This design was run with a modified .lib file in place of the original IHP SG13G2 PDK's. Gate delays, capacitances and power were changed (see the excerpt below), so these are not the results of the original IHP SG13G2. The PDK's .lef, .gds and wire RC files are unchanged.

### src/rtl/muldiv_pkg.sv
// rtl/muldiv_pkg.sv - op encodings, FSM states and op decode helpers for muldiv_unit
package muldiv_pkg;

    localparam logic [2:0] OP_MULT  = 3'b000;
    localparam logic [2:0] OP_MULTU = 3'b001;
    localparam logic [2:0] OP_DIV   = 3'b010;
    localparam logic [2:0] OP_DIVU  = 3'b011;
    localparam logic [2:0] OP_MTHI  = 3'b100;
    localparam logic [2:0] OP_MTLO  = 3'b101;

    typedef enum logic [1:0] {
        IDLE = 2'd0,
        MUL  = 2'd1,
        DIV  = 2'd2,
        FIX  = 2'd3
    } state_t;

    function automatic logic is_mult_op(input logic [2:0] op);
        return (op == OP_MULT) || (op == OP_MULTU);
    endfunction

    function automatic logic is_div_op(input logic [2:0] op);
        return (op == OP_DIV) || (op == OP_DIVU);
    endfunction

    function automatic logic is_signed_op(input logic [2:0] op);
        return (op == OP_MULT) || (op == OP_DIV);
    endfunction

endpackage

### src/rtl/muldiv_divstep.sv
// rtl/muldiv_divstep.sv - one combinational restoring-division step
module muldiv_divstep #(
    parameter int WIDTH = 32
) (
    input  logic [WIDTH-1:0] rem_in,
    input  logic [WIDTH-1:0] divisor,
    input  logic             bit_in,
    output logic [WIDTH-1:0] rem_out,
    output logic             q_bit
);

    logic [WIDTH:0] shifted;

    assign shifted = {rem_in, bit_in};
    assign q_bit   = (shifted >= {1'b0, divisor});
    // After a successful subtract the remainder is below the divisor, so it fits WIDTH bits.
    assign rem_out = WIDTH'(q_bit ? (shifted - {1'b0, divisor}) : shifted);

endmodule

### src/rtl/muldiv_unit.sv
// rtl/muldiv_unit.sv - iterative multiply/divide unit owning HI/LO; MULDIV_FAST_MULT_EN selects a one-cycle multiplier
module muldiv_unit
    import muldiv_pkg::*;
#(
    parameter int WIDTH = 32
) (
    input  logic             clk,
    input  logic             reset,
    input  logic             start,
    input  logic [2:0]       op,
    input  logic [WIDTH-1:0] a,
    input  logic [WIDTH-1:0] b,
    input  logic             cancel,
    output logic             busy,
    output logic             done,
    output logic [WIDTH-1:0] hi,
    output logic [WIDTH-1:0] lo
);

    localparam int CW = $clog2(WIDTH + 1);
    localparam int W2 = 2 * WIDTH;

    state_t           state, state_nxt;
    logic [CW-1:0]    cnt;
    logic [W2-1:0]    acc;
    logic [WIDTH-1:0] opnd;
    logic             neg_q, neg_r, is_div;

    logic             issue, last_iter, sgn, a_neg, b_neg;
    logic [WIDTH-1:0] a_mag, b_mag;

    assign issue     = start && !cancel;
    assign last_iter = (cnt == CW'(WIDTH - 1));
    assign sgn       = is_signed_op(op);
    assign a_neg     = sgn && a[WIDTH-1];
    assign b_neg     = sgn && b[WIDTH-1];
    assign a_mag     = a_neg ? -a : a;
    assign b_mag     = b_neg ? -b : b;

    // Multiply: acc = {partial product, remaining multiplier bits}, shifted right each step.
    logic [WIDTH:0]   mul_sum;
    logic [W2-1:0]    mul_next;
    assign mul_sum  = {1'b0, acc[W2-1:WIDTH]} + {1'b0, (acc[0] ? opnd : {WIDTH{1'b0}})};
    assign mul_next = {mul_sum, acc[WIDTH-1:1]};

    // Divide: acc = {partial remainder, dividend bits shifting out / quotient bits shifting in}.
    logic [WIDTH-1:0] rem_step;
    logic             q_step;
    logic [W2-1:0]    div_next;

    muldiv_divstep #(.WIDTH(WIDTH)) u_divstep (
        .rem_in  (acc[W2-1:WIDTH]),
        .divisor (opnd),
        .bit_in  (acc[WIDTH-1]),
        .rem_out (rem_step),
        .q_bit   (q_step)
    );
    assign div_next = {rem_step, acc[WIDTH-2:0], q_step};

    logic [W2-1:0]    prod_mag, prod;
    logic [WIDTH-1:0] quo, rem, lo_div, hi_div;

`ifdef MULDIV_FAST_MULT_EN
    assign prod_mag = W2'(acc[WIDTH-1:0]) * W2'(opnd);
`else
    assign prod_mag = acc;
`endif
    assign prod   = neg_q ? -prod_mag : prod_mag;
    assign quo    = acc[WIDTH-1:0];
    assign rem    = acc[W2-1:WIDTH];
    // A zero divisor leaves remainder = |a|; with the sign fix-up that restores a itself.
    assign lo_div = (opnd == '0) ? {WIDTH{1'b1}} : (neg_q ? -quo : quo);
    assign hi_div = neg_r ? -rem : rem;

    always_ff @(posedge clk or negedge reset) begin
        if (!reset) state <= IDLE;
        else        state <= state_nxt;
    end

    always_comb begin
        state_nxt = state;
        case (state)
            IDLE: begin
                if (issue && is_mult_op(op)) begin
`ifdef MULDIV_FAST_MULT_EN
                    state_nxt = FIX;
`else
                    state_nxt = MUL;
`endif
                end else if (issue && is_div_op(op)) begin
                    state_nxt = DIV;
                end
            end
            MUL:     state_nxt = cancel ? IDLE : (last_iter ? FIX : MUL);
            DIV:     state_nxt = cancel ? IDLE : (last_iter ? FIX : DIV);
            FIX:     state_nxt = IDLE;
            default: state_nxt = IDLE;
        endcase
    end

    always_comb begin
        busy = (state != IDLE);
    end

    always_ff @(posedge clk or negedge reset) begin
        if (!reset) begin
            hi     <= '0;
            lo     <= '0;
            done   <= 1'b0;
            cnt    <= '0;
            acc    <= '0;
            opnd   <= '0;
            neg_q  <= 1'b0;
            neg_r  <= 1'b0;
            is_div <= 1'b0;
        end else begin
            done <= 1'b0;
            case (state)
                IDLE: begin
                    if (issue) begin
                        cnt   <= '0;
                        neg_q <= a_neg ^ b_neg;
                        neg_r <= a_neg;
                        if (is_mult_op(op)) begin
                            acc    <= {{WIDTH{1'b0}}, b_mag};
                            opnd   <= a_mag;
                            is_div <= 1'b0;
                        end else if (is_div_op(op)) begin
                            acc    <= {{WIDTH{1'b0}}, a_mag};
                            opnd   <= b_mag;
                            is_div <= 1'b1;
                        end else if (op == OP_MTHI) begin
                            hi <= a;
                        end else if (op == OP_MTLO) begin
                            lo <= a;
                        end
                    end
                end
                MUL: begin
                    acc <= mul_next;
                    cnt <= cnt + CW'(1);
                end
                DIV: begin
                    acc <= div_next;
                    cnt <= cnt + CW'(1);
                end
                FIX: begin
                    if (!cancel) begin
                        done <= 1'b1;
                        if (is_div) begin
                            hi <= hi_div;
                            lo <= lo_div;
                        end else begin
                            hi <= prod[W2-1:WIDTH];
                            lo <= prod[WIDTH-1:0];
                        end
                    end
                end
                default: ;
            endcase
        end
    end

endmodule

### config.mk
export PLATFORM = ihp-sg13g2
export DESIGN_NAME = muldiv_unit
export DESIGN_NICKNAME = d
export VERILOG_FILES = /design/src/rtl/muldiv_pkg.sv /design/src/rtl/muldiv_divstep.sv /design/src/rtl/muldiv_unit.sv
export SDC_FILE = /design/constraint.sdc
export NUM_CORES = 1
export LEC_CHECK = 0
export ABC_AREA = 1
export BUFFER_PORTS_ARGS = -buffer_cell sg13g2_buf_4
export CORE_ASPECT_RATIO = 2
export CORE_MARGIN = 20
export CORE_UTILIZATION = 63
export DETAILED_ROUTE_END_ITERATION = 12
export LIB_FILES = /design/modified/sg13g2_stdcell_typ_1p20V_25C.lib
export PLACE_DENSITY = 0.82
export SETUP_SLACK_MARGIN = 0.3
export SLEW_MARGIN = 5
export SYNTH_ARGS = -nofsm -noshare
export SYNTH_HDL_FRONTEND = slang
export SYNTH_HIERARCHICAL = 1
export SYNTH_SLANG_ARGS = --single-unit
### constraint.sdc
create_clock -name clk -period 6.35 [get_ports clk]
set_clock_uncertainty 0.1 [all_clocks]
set_input_delay 1.5875 -clock clk [delete_from_list [all_inputs] [get_ports clk]]
set_output_delay 1.5875 -clock clk [all_outputs]
set_load 0.01 [all_outputs]
### ihp-sg13g2_excerpts/config.mk
# Some lines of ihp-sg13g2/config.mk
# A value set with ?= is a default, which the design's own settings replace.
export DONT_USE_CELLS += \
sg13g2_lgcp_1 \
sg13g2_sighold \
sg13g2_slgcp_1 \
sg13g2_dfrbp_2
export IO_PLACER_V ?= Metal2
export IO_PLACER_H ?= Metal3
export MIN_ROUTING_LAYER    ?= Metal2
export MAX_ROUTING_LAYER    ?= Metal5
### ihp-sg13g2_excerpts/tech.lef
# Some lines of ihp-sg13g2/lef/sg13g2_tech.lef
LAYER Metal1
  TYPE ROUTING ;
  DIRECTION HORIZONTAL ;
  PITCH 0.42 ;
  WIDTH 0.16 ;
END Metal1
LAYER Metal2
  TYPE ROUTING ;
  DIRECTION VERTICAL ;
  PITCH 0.48 ;
  WIDTH 0.20 ;
END Metal2
LAYER Metal3
  TYPE ROUTING ;
  DIRECTION HORIZONTAL ;
  PITCH 0.42 ;
  WIDTH 0.20 ;
END Metal3
LAYER Metal4
  TYPE ROUTING ;
  DIRECTION VERTICAL ;
  PITCH 0.48 ;
  WIDTH 0.20 ;
END Metal4
LAYER Metal5
  TYPE ROUTING ;
  DIRECTION HORIZONTAL ;
  PITCH 0.42 ;
  WIDTH 0.20 ;
END Metal5
# Some lines of ihp-sg13g2/lef/sg13g2_stdcell.lef
SITE CoreSite
  CLASS CORE ;
  SIZE 0.48 BY 3.78 ;
END CoreSite
### ihp-sg13g2_excerpts/setRC.tcl
# Some lines of ihp-sg13g2/setRC.tcl
# Resistance in kohm and capacitance in pF, per um of wire. Final timing uses extracted values instead.
set_layer_rc -layer Metal2 -resistance 2.53519E-03 -capacitance 1.69121E-04
set_layer_rc -layer Metal3 -resistance 1.54329E-03 -capacitance 1.82832E-04
set_layer_rc -layer Metal4 -resistance 6.31424E-04 -capacitance 1.66454E-04
set_layer_rc -layer Metal5 -resistance 6.84051E-04 -capacitance 8.57431E-05
set_wire_rc -signal -resistance 2.07259E-03 -capacitance 1.73072E-04
set_wire_rc -clock -resistance 2.48603E-03 -capacitance 1.44812E-04
### ihp-sg13g2_excerpts/modified/cells.lib
/* modified .lib: these are not the original PDK's values */
/* Excerpt of the modified library that the flow read. Cells: for some kinds of gate, the type with
   the most instances after synthesis of the first run. It also covers part of the worst setup path
   after layout of the first run. Some of that path's arcs have their delay table, with only the
   index points near the path's slews and loads. Where several tables fit an arc's edges, the
   slowest sets its delay; tables that set no delay on this path are left out. The other tables are
   samples, cut to their first index points. Everything else is left out. */
/* /design/modified/sg13g2_stdcell_typ_1p20V_25C.lib (modified) */
library (sg13g2_stdcell_typ_1p20V_25C) {
  delay_model : table_lookup;
  capacitive_load_unit (1,pf);
  leakage_power_unit : "1pW";
  time_unit : "1ns";
  voltage_unit : "1V";
  nom_voltage : 1.2;
  power_lut_template (POWER_7x7ds1) {
    variable_1 : input_transition_time;
    variable_2 : total_output_net_capacitance;
  }
  lu_table_template (TIMING_DELAY_7x7ds1) {
    variable_1 : input_net_transition;
    variable_2 : total_output_net_capacitance;
  }
  power_lut_template (passive_POWER_7x1ds1) {
    variable_1 : input_transition_time;
  }
  cell (sg13g2_a21oi_1) {
    area : 9.072;
    cell_leakage_power : 78.9891;
    pin (Y) {
      direction : "output";
      function : "!((A1*A2)+B1)";
      timing () {
        related_pin : "A1";
        timing_sense : negative_unate;
        timing_type : combinational;
        cell_rise (TIMING_DELAY_7x7ds1) {
          index_1 ("0.0186, 0.0966, 0.174");
          index_2 ("0.001, 0.0234");
          values ( \
            "0.0464411, 0.176916", \
            "0.0719213, 0.20905", \
            "0.0858692, 0.236067" \
          );
        }
      }
    }
    pin (A1) {
      direction : "input";
      capacitance : 0.00346601;
    }
    pin (A2) {
      direction : "input";
      capacitance : 0.00350691;
    }
    pin (B1) {
      direction : "input";
      capacitance : 0.00331003;
    }
  }
  cell (sg13g2_and2_1) {
    area : 9.072;
    cell_leakage_power : 90.8226;
    pin (X) {
      direction : "output";
      function : "(A*B)";
      timing () {
        related_pin : "A";
        timing_sense : positive_unate;
        timing_type : combinational;
        cell_rise (TIMING_DELAY_7x7ds1) {
          index_1 ("0.0186, 0.0966");
          index_2 ("0.001, 0.0234");
          values ( \
            "0.0590048, 0.120223", \
            "0.0876536, 0.149738" \
          );
        }
      }
    }
    pin (A) {
      direction : "input";
      capacitance : 0.00292394;
    }
    pin (B) {
      direction : "input";
      capacitance : 0.00291654;
    }
  }
  cell (sg13g2_buf_1) {
    area : 7.2576;
    cell_leakage_power : 52.9522;
    pin (X) {
      direction : "output";
      function : "A";
    }
    pin (A) {
      direction : "input";
      capacitance : 0.00187861;
    }
  }
  cell (sg13g2_buf_4) {
    area : 14.5152;
    pin (X) {
      direction : "output";
      function : "A";
      timing () {
        related_pin : "A";
        timing_sense : positive_unate;
        timing_type : combinational;
        cell_fall (TIMING_DELAY_7x7ds1) {
          index_1 ("0.0186, 0.0966");
          index_2 ("0.001, 0.0936, 0.156");
          values ( \
            "0.0830513, 0.168439, 0.215538", \
            "0.132794, 0.219523, 0.266831" \
          );
        }
      }
    }
    pin (A) {
      direction : "input";
      capacitance : 0.00307278;
    }
  }
  cell (sg13g2_dfrbpq_1) {
    area : 48.9888;
    cell_leakage_power : 234.837;
    pin (Q) {
      direction : "output";
      function : "IQ";
      timing () {
        related_pin : "CLK";
        timing_sense : non_unate;
        timing_type : rising_edge;
        cell_rise (TIMING_DELAY_7x7ds1) {
          index_1 ("0.0186, 0.0966, 0.174");
          index_2 ("0.001, 0.0234");
          values ( \
            "0.212584, 0.301316", \
            "0.263681, 0.353195", \
            "0.298591, 0.38794" \
          );
        }
      }
    }
    pin (CLK) {
      direction : "input";
      capacitance : 0.00252041;
      internal_power () {
        rise_power (passive_POWER_7x1ds1) {
          index_1 ("0.0186, 0.0966, 0.174");
          values ( \
            "0.00972118, 0.00938124, 0.00940447" \
          );
        }
      }
    }
    pin (D) {
      direction : "input";
      capacitance : 0.00129185;
    }
    pin (RESET_B) {
      direction : "input";
      capacitance : 0.00462886;
    }
    ff (IQ,IQN) {
      clear : "RESET_B'";
      clocked_on : "CLK";
      next_state : "D";
    }
  }
  cell (sg13g2_inv_1) {
    area : 5.4432;
    cell_leakage_power : 29.6115;
    pin (Y) {
      direction : "output";
      function : "!(A)";
      timing () {
        related_pin : "A";
        timing_sense : negative_unate;
        timing_type : combinational;
        cell_rise (TIMING_DELAY_7x7ds1) {
          index_1 ("0.0186, 0.0966, 0.174");
          index_2 ("0.001, 0.0234");
          values ( \
            "0.0230325, 0.0950845", \
            "0.0446134, 0.142664", \
            "0.0553944, 0.180354" \
          );
        }
      }
    }
    pin (A) {
      direction : "input";
      capacitance : 0.00324022;
    }
  }
  cell (sg13g2_mux2_1) {
    area : 18.144;
    cell_leakage_power : 177.364;
    pin (X) {
      direction : "output";
      function : "(!S*A0)+(S*A1)";
      timing () {
        related_pin : "A0";
        timing_sense : positive_unate;
        timing_type : combinational;
        cell_rise (TIMING_DELAY_7x7ds1) {
          index_1 ("0.0186, 0.0966");
          index_2 ("0.001, 0.0234, 0.039");
          values ( \
            "0.0738744, 0.139909, 0.181417", \
            "0.107082, 0.173428, 0.215026" \
          );
        }
      }
    }
    pin (A0) {
      direction : "input";
      capacitance : 0.0030308;
    }
    pin (A1) {
      direction : "input";
      capacitance : 0.00314422;
    }
    pin (S) {
      direction : "input";
      capacitance : 0.00550484;
    }
  }
  cell (sg13g2_nand2_1) {
    area : 7.2576;
    cell_leakage_power : 64.9965;
    pin (Y) {
      direction : "output";
      function : "!(A*B)";
      internal_power () {
        related_pin : "B";
        rise_power (POWER_7x7ds1) {
          index_1 ("0.0186, 0.0966");
          index_2 ("0.001, 0.0234, 0.039");
          values ( \
            "0.00166879, 0.00179501, 0.0017739", \
            "0.00153828, 0.00167855, 0.001683" \
          );
        }
      }
    }
    pin (A) {
      direction : "input";
      capacitance : 0.00239532;
    }
    pin (B) {
      direction : "input";
      capacitance : 0.00247184;
    }
  }
  cell (sg13g2_nand2b_1) {
    area : 9.072;
    pin (Y) {
      direction : "output";
      function : "!(!A_N*B)";
      timing () {
        related_pin : "A_N";
        timing_sense : positive_unate;
        timing_type : combinational;
        cell_fall (TIMING_DELAY_7x7ds1) {
          index_1 ("0.0966, 0.174");
          index_2 ("0.001, 0.0234");
          values ( \
            "0.108138, 0.218295", \
            "0.130918, 0.241413" \
          );
        }
      }
    }
    pin (A_N) {
      direction : "input";
      capacitance : 0.00186101;
    }
    pin (B) {
      direction : "input";
      capacitance : 0.00251106;
    }
  }
  cell (sg13g2_nor2_1) {
    area : 7.2576;
    cell_leakage_power : 69.6557;
    pin (Y) {
      direction : "output";
      function : "!(A+B)";
    }
    pin (A) {
      direction : "input";
      capacitance : 0.00304068;
    }
    pin (B) {
      direction : "input";
      capacitance : 0.00291906;
    }
  }
  cell (sg13g2_nor2_2) {
    area : 10.8864;
    pin (Y) {
      direction : "output";
      function : "!(A+B)";
      timing () {
        related_pin : "B";
        timing_sense : negative_unate;
        timing_type : combinational;
        cell_rise (TIMING_DELAY_7x7ds1) {
          index_1 ("0.0186, 0.0966, 0.174");
          index_2 ("0.001, 0.0234");
          values ( \
            "0.0462807, 0.147983", \
            "0.0768615, 0.198531", \
            "0.0925975, 0.240803" \
          );
        }
      }
    }
    pin (A) {
      direction : "input";
      capacitance : 0.00580332;
    }
    pin (B) {
      direction : "input";
      capacitance : 0.00560432;
    }
  }
  cell (sg13g2_o21ai_1) {
    area : 9.072;
    cell_leakage_power : 103.845;
    pin (Y) {
      direction : "output";
      function : "!((A1+A2)*B1)";
      timing () {
        related_pin : "B1";
        timing_sense : negative_unate;
        timing_type : combinational;
        when : "(!A1 * A2)";
        cell_fall (TIMING_DELAY_7x7ds1) {
          index_1 ("0.0186, 0.0966");
          index_2 ("0.001, 0.0234");
          values ( \
            "0.0329751, 0.135455", \
            "0.0554242, 0.178097" \
          );
        }
      }
      internal_power () {
        related_pin : "B1";
        rise_power (POWER_7x7ds1) {
          index_1 ("0.0186, 0.0966, 0.174");
          index_2 ("0.001, 0.0234, 0.039");
          values ( \
            "0.00146722, 0.00191215, 0.00190555", \
            "0.00133435, 0.00170767, 0.00174143", \
            "0.00146281, 0.00158234, 0.00170048" \
          );
        }
      }
    }
    pin (A1) {
      direction : "input";
      capacitance : 0.00360756;
    }
    pin (A2) {
      direction : "input";
      capacitance : 0.00357444;
    }
    pin (B1) {
      direction : "input";
      capacitance : 0.0034343;
    }
  }
  cell (sg13g2_or3_1) {
    area : 12.7008;
    cell_leakage_power : 112.169;
    pin (X) {
      direction : "output";
      function : "(A+B+C)";
      timing () {
        related_pin : "A";
        timing_sense : positive_unate;
        timing_type : combinational;
        cell_rise (TIMING_DELAY_7x7ds1) {
          index_1 ("0.0186, 0.0966");
          index_2 ("0.001, 0.0234");
          values ( \
            "0.0826322, 0.169212", \
            "0.134966, 0.222051" \
          );
        }
      }
    }
    pin (A) {
      direction : "input";
      capacitance : 0.00298336;
    }
    pin (B) {
      direction : "input";
      capacitance : 0.00290677;
    }
    pin (C) {
      direction : "input";
      capacitance : 0.00276354;
    }
  }
  cell (sg13g2_xnor2_1) {
    area : 14.5152;
    cell_leakage_power : 101.279;
    pin (Y) {
      direction : "output";
      function : "!(A^B)";
      timing () {
        related_pin : "A";
        timing_sense : non_unate;
        timing_type : combinational;
        cell_rise (TIMING_DELAY_7x7ds1) {
          index_1 ("0.0186, 0.0966");
          index_2 ("0.001, 0.0234");
          values ( \
            "0.0788743, 0.270302", \
            "0.11881, 0.316945" \
          );
        }
      }
    }
    pin (A) {
      direction : "input";
      capacitance : 0.00477852;
    }
    pin (B) {
      direction : "input";
      capacitance : 0.00432506;
    }
  }
}
# results with the modified .lib
The excerpt's cells in the synthesized netlist of the first run
instances and area
  cell type         number  area (um^2)
  nand2_1           474     3440.1
  inv_1             332     1807.1
  o21ai_1           237     2150.1
  a21oi_1           174     1578.5
  dfrbpq_1          172     8426.1
  buf_1             134     972.5
  nor2_1            77      558.8
  xnor2_1           70      1016.1
  mux2_1            31      562.5
  and2_1            30      272.2
  nand2b_1          20      181.4
  nor2_2            18      196.0
  buf_4             9       130.6
  or3_1             1       12.7
  other types (22)  601     7248.9
  all cells         2380    28553.6

Slew, load and delay along the final worst setup path of the first run
With extracted wires. A load is pins plus wire; the timer also models wire resistance, so a delay can differ from the table's value at that load.

start of the path
  path kind = input to register
  arrival at the input port = 1.5875 ns

arcs
  cell type       arc       edge in and out  input wire delay (ns)  input slew (ns)  fanout  load (pF)  cell delay (ns)
  buf_4           A -> X    fall -> fall     0.0000                 0.0001           2       0.0092     0.0788
  inv_1           A -> Y    fall -> rise     0.0000                 0.0285           3       0.0126     0.0648
  nand3_1         C -> Y    rise -> fall     0.0001                 0.0658           2       0.0083     0.1345
  nand2b_1        A_N -> Y  fall -> fall     0.0001                 0.1073           3       0.0185     0.1971
  inv_1           A -> Y    fall -> rise     0.0005                 0.1356           1       0.0030     0.0598
  nand3_1         A -> Y    rise -> fall     0.0000                 0.0467           2       0.0114     0.1346
  nor2_2          B -> Y    fall -> rise     0.0001                 0.1322           3       0.0112     0.1449
  nand3_1         A -> Y    rise -> fall     0.0001                 0.1179           2       0.0118     0.1682
  nor2_2          B -> Y    fall -> rise     0.0001                 0.1462           3       0.0148     0.1724
  nand3_1         A -> Y    rise -> fall     0.0003                 0.1433           2       0.0071     0.1397
  nor2_1          B -> Y    fall -> rise     0.0000                 0.1112           2       0.0088     0.1679
  nand2_1         A -> Y    rise -> fall     0.0001                 0.1503           2       0.0098     0.1280
  [9 not listed]  --        --               --                     --               --      --         --
  nand2_1         A -> Y    rise -> fall     0.0001                 0.0940           2       0.0068     0.0927
  nor2_1          B -> Y    fall -> rise     0.0000                 0.0695           2       0.0067     0.1281
  nand2_1         A -> Y    rise -> fall     0.0000                 0.1170           2       0.0095     0.1155
  nor2_2          B -> Y    fall -> rise     0.0001                 0.0898           2       0.0076     0.1094
  inv_1           A -> Y    rise -> fall     0.0000                 0.0884           2       0.0085     0.0705
  nor2_1          B -> Y    fall -> rise     0.0001                 0.0495           3       0.0182     0.2228
  nand3_1         A -> Y    rise -> fall     0.0003                 0.2460           1       0.0077     0.1722
  a21o_1          A1 -> X   fall -> fall     0.0002                 0.1348           2       0.0092     0.1540
  a21oi_1         A1 -> Y   fall -> rise     0.0001                 0.0442           1       0.0044     0.0747
  o21ai_1         B1 -> Y   rise -> fall     0.0000                 0.0725           1       0.0052     0.0703
  a21oi_1         A1 -> Y   fall -> rise     0.0000                 0.0706           1       0.0038     0.0805
  a21o_1          B1 -> X   rise -> rise     0.0000                 0.0738           1       0.0027     0.0814

end of the path
  arrival = 5.6909 ns
  data required time = 6.4862 ns
  path slack = 0.7953 ns

# results with the modified .lib
==> key figures, run 1 <==
Synthesis
  • Syn_nets: 2451
  • Post-Syn Instances: 2380
  • Syn Area/Cell: between 10 and 15 um2
  • Simple-gate share of the synthesized area: 28.30%
  • Synth Cell Area: 28560 um2
  • #FFs+latches synth: around 170
  • Yosys warning total: 4
  • Multiplexer share of the synthesized area: 1.970%
  • Register area share after synthesis: 29.51%
  • Compound-Gate Fraction of Synth Area: 18.89%
  • Xor/xnor cell area share of the yosys netlist: 4.423%
  • Synth cell types: 36
  • Largest family of logic cells by synthesized area: simple AND/OR/NAND/NOR gates
  • Main flop type after synthesis: dfrbpq_1

Global route
  • GRT overflow: 0
  • Global Route Usage Sum: 14.05%
  • Global-route wire length before repair: 105600 um
  • Initial antenna violation count: 0
  • Largest net degree at the start of global routing: 17
  • Vias in the first global route: 15480

Placed design
  • Final HPWL DP: 56000 um
  • Routability congestion estimate: roughly 0.54
  • PortBufs: 136

Power and ir drop
  • Cell leakage power: 537.5 nW
  • PwrDens: 196.7 nW/um2
  • Max VDD drop: 4.647 mV

Drt
  • Post-route ant nets: 0
  • DR pass1 iterations: 5
  • Wire length per cell: approximately 27 um
  • Drt drc: 0
  • Initial DRC count: ~1600
  • Post-DR vias/cell: 6.634
  • Vias: 16890
  • Final WL: approximately 70000 um

STA
  • Min Tclk post-route: 5.555 ns
  • Worst Tran Pin Value: 1.306 ns
  • Max-slew violations: 0
  • Worst hold margin: 0.2734 ns
  • FMAX: 0.1800 GHz
  • Slew HR: 47.92%
  • Final-report hold violation count: 0
  • Setup TNS: 0 ns
  • Period utilisation layout: ~87%
  • RSZ-0062 raised after global routing: no
  • Max-fanout violation count: 1
  • Final setup violation count: 0

Floorplanning
  • Vert. Die Dim: 341.1 um
  • Initial Utilization: 64.46%
  • Core area: 44300 um2
  • Row count: 78
  • IO Count: 137
  • Die Footprint: 64990 um2
  • Chip Width: 190.5 um
  • N_taps: 0

Setup path
  • Critical path class: input pin to flip-flop
  • Startpoint Class: input pin
  • CP endpoint kind: flip-flop
  • Critical Path Max Stage Delay: 0.22 ns
  • Arrival @ worst endpoint: 5.69 ns
  • Most used cell, CP: nand2_1
  • Crit path required time: between 6 and 7 ns
  • Worst path slowest cell: nor2_1
  • Critical path fanouts, max: 3

Clock network
  • Root buffer cell: buf_16
  • H-tree depth: 5
  • Clk pin slew, worst setup/hold paths: 0.03 ns
  • Clock Tree Buf Depth: 3
  • Worst skew pair latency: 0.40 ns
  • Total CTS buffers: 49
  • CTS Sinks: 172
  • TritonCTS clock tree: built

Run status
  • Status: finished, violations left
  • Failing checks: max-fanout violations

Cells and area
  • P&R area growth vs syn: 10.08%
  • Nets: ~2600
  • Ant. Diodes: 0
  • Share of post-route cells with drive strength above 1: 12.29%

Min path
  • Worst Hold Class: flip-flop to flip-flop

Flow run
  • Max-cap viol count: 0
==> logic make-up (layout without fill, tap and decap cells) <==
kind of cell | Yosys count | in the layout
simple gates | 976 | 976
buf+inv | 572 | 738
compound gates | 542 | 542
flops | 172 | 172
xor+xnor | 87 | 87
mux | 31 | 31
==> state kept, by name, summed over array words and instances (netlist names) <==
signal,cells
lo,32
acc,64
is_div,1
opnd,32
hi,32
cnt,6
neg_q,1
done,1
neg_r,1
state,2
==> placed cells by master, fill, tap and decap left out, types with 20 or more instances in the layout <==
cell type  Yosys  final
nand2_1      474    474
inv_1        332    332
nand3_1      239    239
o21ai_1      237    237
buf_1        134    176
a21oi_1      174    174
dfrbpq_1     172    172
buf_4          9    136
nor2_1        77     76
xnor2_1       70     70
nand2_2       55     55
a21o_1        52     52
buf_16        19     49
a22oi_1       39     39
a221oi_1      33     33
mux2_1        31     31
and2_1        30     30
nand2b_1      20     20
==> area by class of cell <==
| type | count | area (um2) |
|---|---|---|
| Inverter | 364 | 2112 |
| Sequential cell | 172 | 8426 |
| Fill cell | 2239 | 12860 |
| Timing Repair Buffer | 313 | 3260 |
| Multi-Input combinational cell | 1636 | 15300 |
| Clock buffer | 61 | 2332 |
==> per-stage QoR <==
step / setup WS [ns] / area [um2] / power, mW / util [%] / std cells
after floorplan: 1.235 / 28560 / 4.345 / - / 2380
after detailed placement: 0.5111 / 29080 / 5.082 / 65.66 / 2483
after global placement: 0.6107 / 29080 / 4.974 / 65.66 / 2483
after global routing: 0.3048 / 31430 / 6.648 / 70.96 / 2546
after CTS: 0.9065 / 31420 / 6.133 / 70.92 / 2544
final: 0.7953 / 31430 / 6.183 / 70.96 / 2546
==> cell usage after synthesis (2+ instances only) <==
| library cell | n | area, um2 |
|---|---|---|
| a21oi_1 | 174 | 1579 |
| o21ai_1 | 237 | 2150 |
| nor2_2 | 18 | 196.0 |
| nor2_1 | 77 | 558.8 |
| a21o_2 | 2 | 29.03 |
| nand3_1 | 239 | 2168 |
| nand3b_1 | 12 | 152.4 |
| inv_4 | 11 | 119.8 |
| nor2b_1 | 10 | 90.72 |
| inv_2 | 18 | 130.6 |
| nor4_1 | 12 | 130.6 |
| buf_2 | 23 | 208.7 |
| and2_1 | 30 | 272.2 |
| buf_1 | 134 | 972.5 |
| buf_8 | 23 | 542.5 |
| mux2_1 | 31 | 562.5 |
| nand4_1 | 10 | 108.9 |
| buf_16 | 19 | 861.8 |
| nor3_1 | 15 | 136.1 |
| a221oi_1 | 33 | 479.0 |
| xnor2_1 | 70 | 1016 |
| a21o_1 | 52 | 660.4 |
| a22oi_1 | 39 | 423.1 |
| dfrbpq_1 | 172 | 8426 |
| buf_4 | 9 | 130.6 |
| xor2_1 | 17 | 246.8 |
| nand2b_1 | 20 | 181.4 |
| inv_1 | 332 | 1807 |
| nand2_1 | 474 | 3440 |
| inv_8 | 3 | 54.43 |
| nand2_2 | 55 | 598.8 |
| a21oi_2 | 5 | 72.58 |
==> routing by layer <==
metal / part of all wire, % / vias up / wire length (um) / track usage [%]
Metal1: - / 8156 / - / -
Metal2: 50 / 7534 / 34260 / 38.15
Metal3: 37 / 1173 / 25570 / 18.56
Metal4: 12 / 26 / 8427 / 1.841
Metal5: 0.15 / - / 102 / 0
==> critical path, delay by kind of cell <==
| kind | cells | cell delay (ns) |
|---|---|---|
| and+or+nand+nor | 24 | 3.36 |
| AOI/OAI and AO/OA | 5 | 0.45 |
| buffers and inverters | 4 | 0.27 |
==> final timing paths <==
path,start,end,slack [ns],depth (start not counted)
min in group asynchronous,reset,lo[18]$_DFFE_PN0P_,1.46,1
hold / removal,lo[10]$_DFFE_PN0P_,lo[10]$_DFFE_PN0P_,0.27,2
hold reg to reg,lo[10]$_DFFE_PN0P_,lo[10]$_DFFE_PN0P_,0.27,2
setup reg to reg,acc[1]$_DFFE_PN0P_,hi[31]$_DFFE_PN0P_,1.06,40
setup / recovery,a[2],acc[31]$_DFFE_PN0P_,0.80,33
max in group asynchronous,reset,acc[0]$_DFFE_PN0P_,3.26,5
==> what timing repair did <==
| item | in CTS | in global routing |
|---|---|---|
| hold buffers | 0 | 0 |
| endpoints found under the hold margin | 0 | 0 |
| gates resized for setup | 0 | 1 |
| setup endpoints to repair | 0 | 4 |
| setup buffers | 0 | 2 |
==> power by group <==
| group | internal [mW] | switching (mW) |
|---|---|---|
| combinational | 0.895 | 2.02 |
| clock | 0.622 | 0.395 |
| sequential | 1.90 | 0.350 |
Power figures use the tool's default switching activity.
==> run 2: changes to the inputs <==
CAP_MARGIN = 0   (was default)
CTS_BUF_LIST = sg13g2_buf_4 sg13g2_buf_8   (was default)
CTS_CLUSTER_DIAMETER = 50   (was default)
# results with the modified .lib
==> key figures, run 2 (synthesized netlist as in run 1, its figures left out) <==
Run status
  • Status: finished, violations left
  • Failing checks: max-fanout violations

Setup path
  • Crit path required time: 6.52 ns (+0.03 ns)
  • Worst path slowest cell: nand2b_1
  • Critical path depth in cells: 33 (unchanged)
  • Startpoint Class: input pin
  • Reg-to-reg startpoint: acc[0]$_DFFE_PN0P_
  • Critical path class: input pin to flip-flop
  • CP endpoint kind: flip-flop
  • Critical Path Max Stage Delay: 0.21 ns (about the same)
  • Critical path fanouts, max: 3 (unchanged)
  • Arrival @ worst endpoint: 5.71 ns (+0.02 ns)
  • Critical path's top delay family: simple AND/OR/NAND/NOR gates
  • CP startpoint: a[2]
  • CP Buf/Inv Count: 4 (unchanged)
  • R2R depth: 40 (unchanged)

Floorplanning
  • N_taps: 0 (unchanged)
  • Core area: 44300 um2 (unchanged)
  • IO Count: 137 (unchanged)
  • Initial Utilization: 64.46% (unchanged)
  • Vert. Die Dim: 341.1 um (unchanged)
  • Row count: 78 (unchanged)
  • Die Footprint: 64990 um2 (unchanged)
  • Chip Width: 190.5 um (unchanged)

Clock network
  • CTS Sinks: 172 (unchanged)
  • Worst skew pair latency: 0.43 ns (+0.03 ns)
  • CTS Hold Bufs: 0 (unchanged)
  • Clk pin slew, worst setup/hold paths: 0.04 ns (about the same)
  • Clock Tree Buf Depth: 3 (unchanged)
  • Root buffer cell: buf_8
  • TritonCTS clock tree: built
  • Postcts setup bufs: 0 (unchanged)
  • CTS resizes: 0 (unchanged)
  • H-tree depth: 5 (unchanged)
  • Total CTS buffers: 49 (unchanged)

STA
  • Min Tclk post-route: 5.534 ns (-0.02078 ns)
  • RSZ-0062 raised after global routing: no
  • Slew HR: 51.46% (+3.5 points)
  • Max-slew violations: 0 (unchanged)
  • Worst Tran Pin Value: 1.217 ns (-0.08874 ns)
  • Final setup violation count: 0 (unchanged)
  • Setup TNS: 0 ns (unchanged)
  • Worst hold margin: 0.2762 ns (+0.002737 ns)
  • Period utilisation layout: 87.15% (-0.33 points)
  • Max-fanout violation count: 1 (unchanged)
  • Final-report hold violation count: 0 (unchanged)
  • FMAX: 0.1807 GHz (+0.38%)

Min path
  • Worst Hold Class: flip-flop to flip-flop
  • Hold depth: 2 (unchanged)
  • Hold path startpoint: lo[21]$_DFFE_PN0P_

Cells and area
  • Reg with most FFs: acc
  • Max reg flops: 64 (unchanged)
  • Ant. Diodes: 0 (unchanged)
  • Most common cell after layout, fill and taps aside: nand2_1
  • Nets: 2605 (-0.077%)
  • Filler cell count: 2363 (+5.5%)
  • Share of post-route cells with drive strength above 1: 12.26% (-0.030 points)
  • Most frequent cells in the layout: nand2_1, inv_1, nand3_1
  • Design area: 30410 um2 (-3.2%)
  • P&R area growth vs syn: 6.513%

Drt
  • Metal3 Routed Length: 25300 um (-1.0%)
  • Final WL: 67590 um (-1.1%)
  • Metal2 wire length: 33760 um (-1.5%)
  • Post-route ant nets: 0 (unchanged)
  • Wire length per cell: 26.57 um (-1.0%)
  • DR pass1 iterations: 5 (unchanged)
  • Post-DR vias/cell: 6.575 (-0.88%)
  • Vias: 16730 (-0.95%)
  • Drt drc: 0 (unchanged)
  • Initial DRC count: 1625 (-1.2%)
  • Top routing layer used: Metal5
  • Metal4 WL: 8399 um (-0.33%)

Global route
  • Vias in the first global route: 15400 (-0.50%)
  • Initial antenna violation count: 0 (unchanged)
  • GRT overflow: 0 (unchanged)
  • Largest net degree at the start of global routing: 17 (unchanged)
  • Global Route Usage Sum: 13.88% (-0.17 points)
  • Global-route wire length before repair: 104600 um (-0.99%)

Placed design
  • Final HPWL DP: 56000 um (unchanged)
  • Routability congestion estimate: 0.5393 (unchanged)
  • PortBufs: 136 (unchanged)
  • DP Area: 29080 um2 (unchanged)

Power and ir drop
  • Max VDD drop: 11.02 mV (+140%)
  • Cell leakage power: 549.1 nW (+2.2%)
  • PwrDens: 190.9 nW/um2 (-3.0%)
  • Overall power: 5.805 mW (-6.1%)

Flow run
  • Max-cap viol count: 0 (unchanged)
[run 2: final timing paths]
kind                                        to  slack [ns]
max reg2reg                 hi[30]$_DFFE_PN0P_        1.21
min in group asynchronous   lo[18]$_DFFE_PN0P_        1.43
max                        acc[31]$_DFFE_PN0P_        0.82
min                         lo[21]$_DFFE_PN0P_        0.28
max in group asynchronous  acc[32]$_DFFE_PN0P_        3.30
min reg2reg                 lo[21]$_DFFE_PN0P_        0.28
[run 2: power breakdown]
part | total (mW) | switching [mW] | internal [mW]
logic | 2.89 | 2.00 | 0.895
clock network | 0.659 | 0.318 | 0.341
registers | 2.25 | 0.349 | 1.90
total | 5.80 | 2.67 | 3.14
[run 2: layer usage]
metal	GRT usage, %	vias to the layer above
Metal1	-	8152
Metal3	18.31	1160
Metal5	0	-
Metal2	37.38	7385
Metal4	2.180	31
[run 2: final cells by class]
cell class | count | area [um2] | area share, %
Clock buffer | 61 | 1330 | 4.373
Inverter | 364 | 2112 | 6.944
Multi-Input combinational cell | 1636 | 15300 | 50.31
Sequential cell | 172 | 8426 | 27.70
Timing Repair Buffer | 311 | 3246 | 10.67
[run 2: through the flow]
stage | instances | worst slack (ns) | utilization (%)
after floorplan | 2380 | 1.235 | -
after global placement | 2483 | 0.6107 | 65.66
after detailed placement | 2483 | 0.5111 | 65.66
after CTS | 2544 | 0.9298 | 68.66
after global routing | 2544 | 0.3109 | 68.66
final | 2544 | 0.8160 | 68.66
[run 2: worst min-delay path, stage by stage (launching register included)]
cell and delay (ns):
dfrbpq_1 0.24, inv_1 0.04, a21oi_1 0.05
